==> config.mk <==
export PLATFORM = ihp-sg13g2
export DESIGN_NAME = hazard_ctrl_flat
export DESIGN_NICKNAME = d
export VERILOG_FILES = /design/src/rtl/hazard_ctrl_pkg.sv /design/src/rtl/hazard_ctrl_if.sv /design/src/rtl/hazard_ctrl_match.sv /design/src/rtl/hazard_ctrl.sv /design/src/flat_wrapper.sv
export SDC_FILE = /design/constraint.sdc
export NUM_CORES = 1
export LEC_CHECK = 0
export BUFFER_PORTS_ARGS = -buffer_cell sg13g2_buf_2
export CORE_MARGIN = 25
export CORE_UTILIZATION = 60
export CTS_CLUSTER_SIZE = 5
export DETAILED_ROUTE_END_ITERATION = 7
export PLACE_DENSITY_LB_ADDON = 0.08
export SYNTH_ARGS = -nofsm -noshare
export SYNTH_HDL_FRONTEND = slang
export SYNTH_SLANG_ARGS = --single-unit
==> constraint.sdc <==
create_clock -name clk -period 2.8 [get_ports clk]
set_input_delay 0.56 -clock clk [delete_from_list [all_inputs] [get_ports clk]]
set_output_delay 0.56 -clock clk [all_outputs]
set_load 0.005 [all_outputs]
==> src/rtl/hazard_ctrl_pkg.sv <==
// Shared codes for the pipeline hazard controller: operand-use sentinel,
// forwarding-mux select encodings and the result-latency classes.
package hazard_ctrl_pkg;

    // Tuse value meaning "this operand is not read by the instruction"
    localparam logic [1:0] TUSE_NONE   = 2'b11;

    // D-stage forwarding selects (fwd_rs_D / fwd_rt_D)
    localparam logic [1:0] FWD_RF      = 2'b00;
    localparam logic [1:0] FWD_E       = 2'b01;
    localparam logic [1:0] FWD_M       = 2'b10;
    localparam logic [1:0] FWD_W       = 2'b11;

    // E-stage forwarding selects (fwd_rs_E / fwd_rt_E)
    localparam logic [1:0] FWD_EX_IDEX = 2'b00;
    localparam logic [1:0] FWD_EX_M    = 2'b01;
    localparam logic [1:0] FWD_EX_W    = 2'b10;

    // Result latency, counted from E entry
    localparam logic [1:0] TNEW_PC8    = 2'd0;
    localparam logic [1:0] TNEW_ALU    = 2'd1;
    localparam logic [1:0] TNEW_LOAD   = 2'd2;

    // Scoreboard stage indices
    localparam int unsigned STG_E = 0;
    localparam int unsigned STG_M = 1;
    localparam int unsigned STG_W = 2;

endpackage

==> src/rtl/hazard_ctrl_if.sv <==
// Decoder <-> hazard controller bundle: D-stage operand/destination info in,
// stall and forwarding-mux selects out.
interface hazard_ctrl_if #(
    parameter int RAW = 5,
    parameter int TW  = 2
);
    logic [RAW-1:0] d_rs;
    logic [RAW-1:0] d_rt;
    logic [TW-1:0]  d_tuse_rs;
    logic [TW-1:0]  d_tuse_rt;
    logic [RAW-1:0] d_dst;
    logic [TW-1:0]  d_tnew;
    logic           d_we;

    logic           stall;
    logic           flush_E;
    logic [1:0]     fwd_rs_D;
    logic [1:0]     fwd_rt_D;
    logic [1:0]     fwd_rs_E;
    logic [1:0]     fwd_rt_E;
    logic           fwd_rt_M;

    // Decode side: presents D-stage info, consumes pipeline controls
    modport master (
        output d_rs, d_rt, d_tuse_rs, d_tuse_rt, d_dst, d_tnew, d_we,
        input  stall, flush_E, fwd_rs_D, fwd_rt_D, fwd_rs_E, fwd_rt_E, fwd_rt_M
    );

    // Hazard controller side
    modport slave (
        input  d_rs, d_rt, d_tuse_rs, d_tuse_rt, d_dst, d_tnew, d_we,
        output stall, flush_E, fwd_rs_D, fwd_rt_D, fwd_rs_E, fwd_rt_E, fwd_rt_M
    );
endinterface

==> src/rtl/hazard_ctrl_match.sv <==
// One source-register vs. one in-flight producer comparison.
// hit:   the producer writes this register (register 0 never matches).
// ready: hit and the producer's result already exists (tnew == 0).
module hazard_ctrl_match #(
    parameter int RAW = 5,
    parameter int TW  = 2
) (
    input  logic [RAW-1:0] src,
    input  logic [RAW-1:0] dst,
    input  logic           we,
    input  logic [TW-1:0]  tnew,
    output logic           hit,
    output logic           ready
);

    // Producer match and result availability
    always_comb begin
        hit   = we && (dst == src) && (src != '0);
        ready = hit && (tnew == '0);
    end

endmodule

==> src/rtl/hazard_ctrl.sv <==
// Pipeline hazard controller for the 5-stage core. Keeps a scoreboard entry
// for the instructions in E, M and W, ages their Tnew each cycle, and from
// that plus the D-stage decode produces stall/flush and every forwarding select.
module hazard_ctrl #(
    parameter int RAW = 5,
    parameter int TW  = 2
) (
    input  logic        clk,
    input  logic        reset,
    hazard_ctrl_if.slave hz
);
    import hazard_ctrl_pkg::*;

    typedef struct packed {
        logic [RAW-1:0] dst;
        logic [TW-1:0]  tnew;
        logic           we;
        logic [RAW-1:0] rs;
        logic [RAW-1:0] rt;
    } entry_t;

    entry_t e_q, m_q, w_q;
    entry_t d_info;
    logic   stall;

    // Per-stage producer view used by the D-stage comparators
    logic [RAW-1:0] stg_dst  [3];
    logic [TW-1:0]  stg_tnew [3];
    logic           stg_we   [3];

    // D-stage operands against E/M/W (bit index = STG_*)
    logic [2:0] rs_hit, rs_rdy, rt_hit, rt_rdy;
    // E-stage operands against M/W (bit 0 = M, bit 1 = W)
    logic [1:0] ers_hit, ers_rdy, ert_hit, ert_rdy;
    // M-stage store data against W
    logic       mrt_hit, mrt_rdy;

    // W keeps its operand fields only for scoreboard completeness
    logic unused_w_ops;
    assign unused_w_ops = ^{w_q.rs, w_q.rt};

    // Move one stage down the pipe: result is one cycle closer, never below 0
    function automatic entry_t age(input entry_t x);
        entry_t y;
        y = x;
        if (x.tnew != '0) begin
            y.tnew = x.tnew - TW'(1);
        end
        return y;
    endfunction

    // Stall verdict for one D operand; the youngest matching producer decides,
    // older producers of the same register are shadowed by it. W never stalls.
    function automatic logic op_stall(input logic [2:0]    hit,
                                      input logic [TW-1:0] tnew_e,
                                      input logic [TW-1:0] tnew_m,
                                      input logic [TW-1:0] tuse);
        logic r;
        r = 1'b0;
        if (tuse != TUSE_NONE) begin
            if (hit[STG_E]) begin
                r = (tnew_e > tuse);
            end else if (hit[STG_M]) begin
                r = (tnew_m > tuse);
            end
        end
        return r;
    endfunction

    // D-stage select: youngest matching producer, forwarded only once ready
    function automatic logic [1:0] fwd_d_sel(input logic [2:0] hit,
                                             input logic [2:0] rdy);
        logic [1:0] sel;
        sel = FWD_RF;
        if (hit[STG_E]) begin
            sel = rdy[STG_E] ? FWD_E : FWD_RF;
        end else if (hit[STG_M]) begin
            sel = rdy[STG_M] ? FWD_M : FWD_RF;
        end else if (hit[STG_W]) begin
            sel = rdy[STG_W] ? FWD_W : FWD_RF;
        end
        return sel;
    endfunction

    // E-stage select: M shadows W when both write the register
    function automatic logic [1:0] fwd_e_sel(input logic [1:0] hit,
                                             input logic [1:0] rdy);
        logic [1:0] sel;
        sel = FWD_EX_IDEX;
        if (hit[0]) begin
            sel = rdy[0] ? FWD_EX_M : FWD_EX_IDEX;
        end else if (hit[1]) begin
            sel = rdy[1] ? FWD_EX_W : FWD_EX_IDEX;
        end
        return sel;
    endfunction

    // Gather the D-stage instruction into scoreboard form
    always_comb begin
        d_info      = '0;
        d_info.dst  = hz.d_dst;
        d_info.tnew = hz.d_tnew;
        d_info.we   = hz.d_we;
        d_info.rs   = hz.d_rs;
        d_info.rt   = hz.d_rt;
    end

    // Flatten the scoreboard into per-stage producer arrays
    always_comb begin
        stg_dst[STG_E]  = e_q.dst;
        stg_tnew[STG_E] = e_q.tnew;
        stg_we[STG_E]   = e_q.we;
        stg_dst[STG_M]  = m_q.dst;
        stg_tnew[STG_M] = m_q.tnew;
        stg_we[STG_M]   = m_q.we;
        stg_dst[STG_W]  = w_q.dst;
        stg_tnew[STG_W] = w_q.tnew;
        stg_we[STG_W]   = w_q.we;
    end

    for (genvar s = 0; s < 3; s++) begin : g_dcmp
        hazard_ctrl_match #(.RAW(RAW), .TW(TW)) u_rs (
            .src   (hz.d_rs),
            .dst   (stg_dst[s]),
            .we    (stg_we[s]),
            .tnew  (stg_tnew[s]),
            .hit   (rs_hit[s]),
            .ready (rs_rdy[s])
        );
        hazard_ctrl_match #(.RAW(RAW), .TW(TW)) u_rt (
            .src   (hz.d_rt),
            .dst   (stg_dst[s]),
            .we    (stg_we[s]),
            .tnew  (stg_tnew[s]),
            .hit   (rt_hit[s]),
            .ready (rt_rdy[s])
        );
    end

    for (genvar s = 0; s < 2; s++) begin : g_ecmp
        hazard_ctrl_match #(.RAW(RAW), .TW(TW)) u_rs (
            .src   (e_q.rs),
            .dst   (stg_dst[s+1]),
            .we    (stg_we[s+1]),
            .tnew  (stg_tnew[s+1]),
            .hit   (ers_hit[s]),
            .ready (ers_rdy[s])
        );
        hazard_ctrl_match #(.RAW(RAW), .TW(TW)) u_rt (
            .src   (e_q.rt),
            .dst   (stg_dst[s+1]),
            .we    (stg_we[s+1]),
            .tnew  (stg_tnew[s+1]),
            .hit   (ert_hit[s]),
            .ready (ert_rdy[s])
        );
    end

    hazard_ctrl_match #(.RAW(RAW), .TW(TW)) u_mrt (
        .src   (m_q.rt),
        .dst   (w_q.dst),
        .we    (w_q.we),
        .tnew  (w_q.tnew),
        .hit   (mrt_hit),
        .ready (mrt_rdy)
    );

    // Scoreboard advance; a stalled D instruction leaves a bubble in E
    always_ff @(posedge clk) begin
        if (reset) begin
            e_q <= '0;
            m_q <= '0;
            w_q <= '0;
        end else begin
            w_q <= age(m_q);
            m_q <= age(e_q);
            e_q <= stall ? '0 : d_info;
        end
    end

    // Stall OR-tree and forwarding priority encoders
    always_comb begin
        stall       = op_stall(rs_hit, e_q.tnew, m_q.tnew, hz.d_tuse_rs)
                    | op_stall(rt_hit, e_q.tnew, m_q.tnew, hz.d_tuse_rt);
        hz.stall    = stall;
        hz.flush_E  = stall;
        hz.fwd_rs_D = fwd_d_sel(rs_hit, rs_rdy);
        hz.fwd_rt_D = fwd_d_sel(rt_hit, rt_rdy);
        hz.fwd_rs_E = fwd_e_sel(ers_hit, ers_rdy);
        hz.fwd_rt_E = fwd_e_sel(ert_hit, ert_rdy);
        hz.fwd_rt_M = mrt_hit & mrt_rdy;
    end

endmodule

==> src/flat_wrapper.sv <==
// flat-port wrapper written by rule: the top's interface ports become plain ports
module hazard_ctrl_flat import hazard_ctrl_pkg::*;
#(
    parameter int RAW = 5,
    parameter int TW  = 2
)
  (clk, reset, hz_d_rs, hz_d_rt, hz_d_tuse_rs, hz_d_tuse_rt, hz_d_dst, hz_d_tnew, hz_d_we, hz_stall, hz_flush_E, hz_fwd_rs_D, hz_fwd_rt_D, hz_fwd_rs_E, hz_fwd_rt_E, hz_fwd_rt_M);
  hazard_ctrl_if #(.RAW(RAW), .TW(TW)) hz_i ();
  input  logic clk;
  input  logic reset;
  input wire logic [$bits(hz_i.d_rs)-1:0] hz_d_rs;
  input wire logic [$bits(hz_i.d_rt)-1:0] hz_d_rt;
  input wire logic [$bits(hz_i.d_tuse_rs)-1:0] hz_d_tuse_rs;
  input wire logic [$bits(hz_i.d_tuse_rt)-1:0] hz_d_tuse_rt;
  input wire logic [$bits(hz_i.d_dst)-1:0] hz_d_dst;
  input wire logic [$bits(hz_i.d_tnew)-1:0] hz_d_tnew;
  input wire logic [$bits(hz_i.d_we)-1:0] hz_d_we;
  output wire logic [$bits(hz_i.stall)-1:0] hz_stall;
  output wire logic [$bits(hz_i.flush_E)-1:0] hz_flush_E;
  output wire logic [$bits(hz_i.fwd_rs_D)-1:0] hz_fwd_rs_D;
  output wire logic [$bits(hz_i.fwd_rt_D)-1:0] hz_fwd_rt_D;
  output wire logic [$bits(hz_i.fwd_rs_E)-1:0] hz_fwd_rs_E;
  output wire logic [$bits(hz_i.fwd_rt_E)-1:0] hz_fwd_rt_E;
  output wire logic [$bits(hz_i.fwd_rt_M)-1:0] hz_fwd_rt_M;
  assign hz_i.d_rs = hz_d_rs;
  assign hz_i.d_rt = hz_d_rt;
  assign hz_i.d_tuse_rs = hz_d_tuse_rs;
  assign hz_i.d_tuse_rt = hz_d_tuse_rt;
  assign hz_i.d_dst = hz_d_dst;
  assign hz_i.d_tnew = hz_d_tnew;
  assign hz_i.d_we = hz_d_we;
  assign hz_stall = hz_i.stall;
  assign hz_flush_E = hz_i.flush_E;
  assign hz_fwd_rs_D = hz_i.fwd_rs_D;
  assign hz_fwd_rt_D = hz_i.fwd_rt_D;
  assign hz_fwd_rs_E = hz_i.fwd_rs_E;
  assign hz_fwd_rt_E = hz_i.fwd_rt_E;
  assign hz_fwd_rt_M = hz_i.fwd_rt_M;
  hazard_ctrl #(.RAW(RAW), .TW(TW)) u_core (.clk(clk), .reset(reset), .hz(hz_i));
endmodule
==> results.yml <==
finish:
  final_net_count: 353
  antenna_cells: 0
  ff_latch_area_um2: 1910
  final_core_utilization: 0.704
  multiInputGateArea_um2: 2140
  layout-drive-gt1-share: 0.165
  syn2layout_area_growth_pct: 13.8
  fillers: 343
  final_cell_mix: "dfrbpq_1, tiehi, nor2b_1, buf_2, xnor2_1"
place:
  dp_slack_ns: 0.559
  place_congestion: 0.511
  portBuffers: 34
  hpwlAfterDp_um: 6530
min_path:
  hp-start: "u_core.e_q[11]"
  holdCritPathClass: "flip-flop to flip-flop"
  min_path_cells: 1
  min_to: "u_core.m_q[11]"
synthesis:
  synth_area_leader_cell: "dfrbpq_1"
  synth.area.top_cells: "dfrbpq_1, xnor2_1, xor2_1"
  syn_avg_cell_area_um2: 17.4
  syn-instance-count: 249
  seq_area_frac_synth: 0.442
  synthDistinctLibCells: 30
  ys_ff_latch: 39
  synth_top_area_frac: 0.442
  synth-main-ff-cell: "dfrbpq_1"
  synth_warnings: 1
  synth_area_um2: 4320
global_routing:
  grt.total_usage: 0.0655
  antenna_found_initial: 0
  grt.overflow.total: 0
  grt_pass1_vias: 1927
  grt_most_used_layer: "Metal2"
  grt_pass1_wl_um: 12900
  use_metal3: 0.0973
  metal4_usage: 0
  globalRoutemetal2Util: 0.174
  grt_max_degree: 9
setup_path:
  r2r.worst_path.cells: 5
  path_max_fanout: 5
  r2r-end: "u_core.e_q[4]"
  startpoint: "hz_d_rt[0]"
  arrival_ns: 1.76
  rrSetupSlack_ns: 1.21
  endpoint_kind: "output pin"
  critical_path_class: "input pin to output pin"
  startpoint_type: "input pin"
  cp.required_ns: 2.24
  r2r_start: "u_core.m_q[13]"
die:
  dieWidth_um: 135
  rows: 22
  design.die.area_um2: 18200
  core_area_um2: 6990
  dieHeight_um: 135
  n_tap_cell: 0
  initial_core_util: 0.619
  ioPinCount: 35
sta:
  final.setup.tns_ns: 0
  hold_viol: 0
  fin_crit_sh: 0.829
  timing.hold.ws_ns: 0.294
  rsz0062_at_grt: "no"
  drv_fanout: 0
  setup_viol_count_final: 0
  fin_crit_ns: 2.32
  fmaxAchievable_mhz: 431
  fin_skew_ns: 0.00541
  maxSlewViolCount: 0
  setup_ws_ns: 0.478
  maxSlewHeadroom: 0.827
  tightestPinTransition_ns: 0.433
clock_network:
  path_clk_slew_ns: 0.04
  cts_setup_buffers: 0
  cts_made_buffers: 9
  cts.sinks: 39
  clk_latency_ns: 0.22
  cts_root_buf: "buf_4"
  cts_hold_buffers: 0
  cts_resized: 0
  clock_path_buffers: 2
  cts_tree: "done"
  cts_htree_levels: 3
power_and_ir_drop:
  comb_power_share: 0.092
  power_density_nw_per_um2: 232
  clockPowerShare: 0.213
  seqPwrFrac: 0.695
  p_leak_nw: 151
  switching_share: 0.168
  fin_total_pwr_w: 0.00114
  p_int_w: 0.000950
  switching_power_w: 0.000192
  peakVddDrop_mv: 4.16
route:
  wl_per_cell_um: 25.4
  vias: 1886
  drc_errors: 0
  ant_nets: 0
  viasPerCell: 5.75
  drtIter0Drc: 146
  wirelength_um: 8320
  drt-pass1-iter-count: 4
flow_run:
  maxCapViolCount: 0
status:
  status: "completed"
[critical path, cell delays in order]
cell	delay, ns
buf_2	0.10
xor2_1	0.11
nor4_1	0.33
nand4_1	0.41
nand3_1	0.14
buf_2	0.11
[power by group through the flow]
stage	Sequential [W]	Combinational, W	Clock, W
6_report	0.000793	0.000105	0.000243
5_1_grt	0.000795	0.000115	0.000271
3_3_place_gp	0.000802	0.000101	0
4_1_cts	0.000793	0.000103	0.000251
2_1_floorplan	0.000794	0.0000747	0
3_5_place_dp	0.000802	0.000103	0
[per-stage QoR]
step                      cell area (um2)  std cells
after floorplan                      4600        287
after global placement               4780        318
after detailed placement             4780        318
after CTS                            4920        328
after global routing                 4920        328
final                                4920        328
[flip-flops by register name, summed over array words and instances (netlist names)]
| register | cells |
|---|---|
| u_core.stg_tnew | 2 |
| u_core.m_q | 13 |
| u_core.e_q | 18 |
| u_core.stg_dst | 5 |
| u_core.stg_we | 1 |
[logic make-up after synthesis]
group / Yosys count / share of synthesized area
buffers and inverters: 26 / 0.0625
flip-flops: 39 / 0.442
XOR/XNOR: 53 / 0.178
other: 1 / 0.00168
AO/OA/AOI/OAI: 13 / 0.0289
AND/OR/NAND/NOR: 116 / 0.283
multiplexers: 1 / 0.00420
[routing by layer]
metal | share of wire | vias to the layer above | wire length [um]
Metal2 | 0.54 | 819 | 4520
Metal3 | 0.41 | 65 | 3440
Metal4 | 0.042 | 3 | 351
Metal1 | - | 999 | -
Metal5 | 0.00072 | - | 6
[how the worst max path moves through the flow]
stage / to / slack [ns] / cells after the start
6_report: hz_stall / 0.48 / 6
3_3_place_gp: hz_flush_E / 0.56 / 6
3_5_place_dp: hz_stall / 0.56 / 7
2_1_floorplan: hz_stall / 0.76 / 8
5_1_grt: hz_stall / 0.40 / 6
4_1_cts: hz_stall / 0.51 / 6
[cell usage after synthesis (all sizes together), types with 5 or more instances]
master,count
nor2,7
nand3,5
nand2,10
nand4,9
o21ai,7
and4,19
nor2b,37
xnor2,28
xor2,25
dfrbpq,39
buf,15
inv,11
nor4,15
[cell type report]
| type | instances | area share |
|---|---|---|
| Clock buffer | 9 | 0.0265 |
| Clock inverter | 1 | 0.00111 |
| Inverter | 11 | 0.0122 |
| Multi-Input combinational cell | 183 | 0.434 |
| Sequential cell | 39 | 0.388 |
| Tie cell | 39 | 0.0575 |
| Timing Repair Buffer | 46 | 0.0804 |
(Power assumes the default switching activity.)
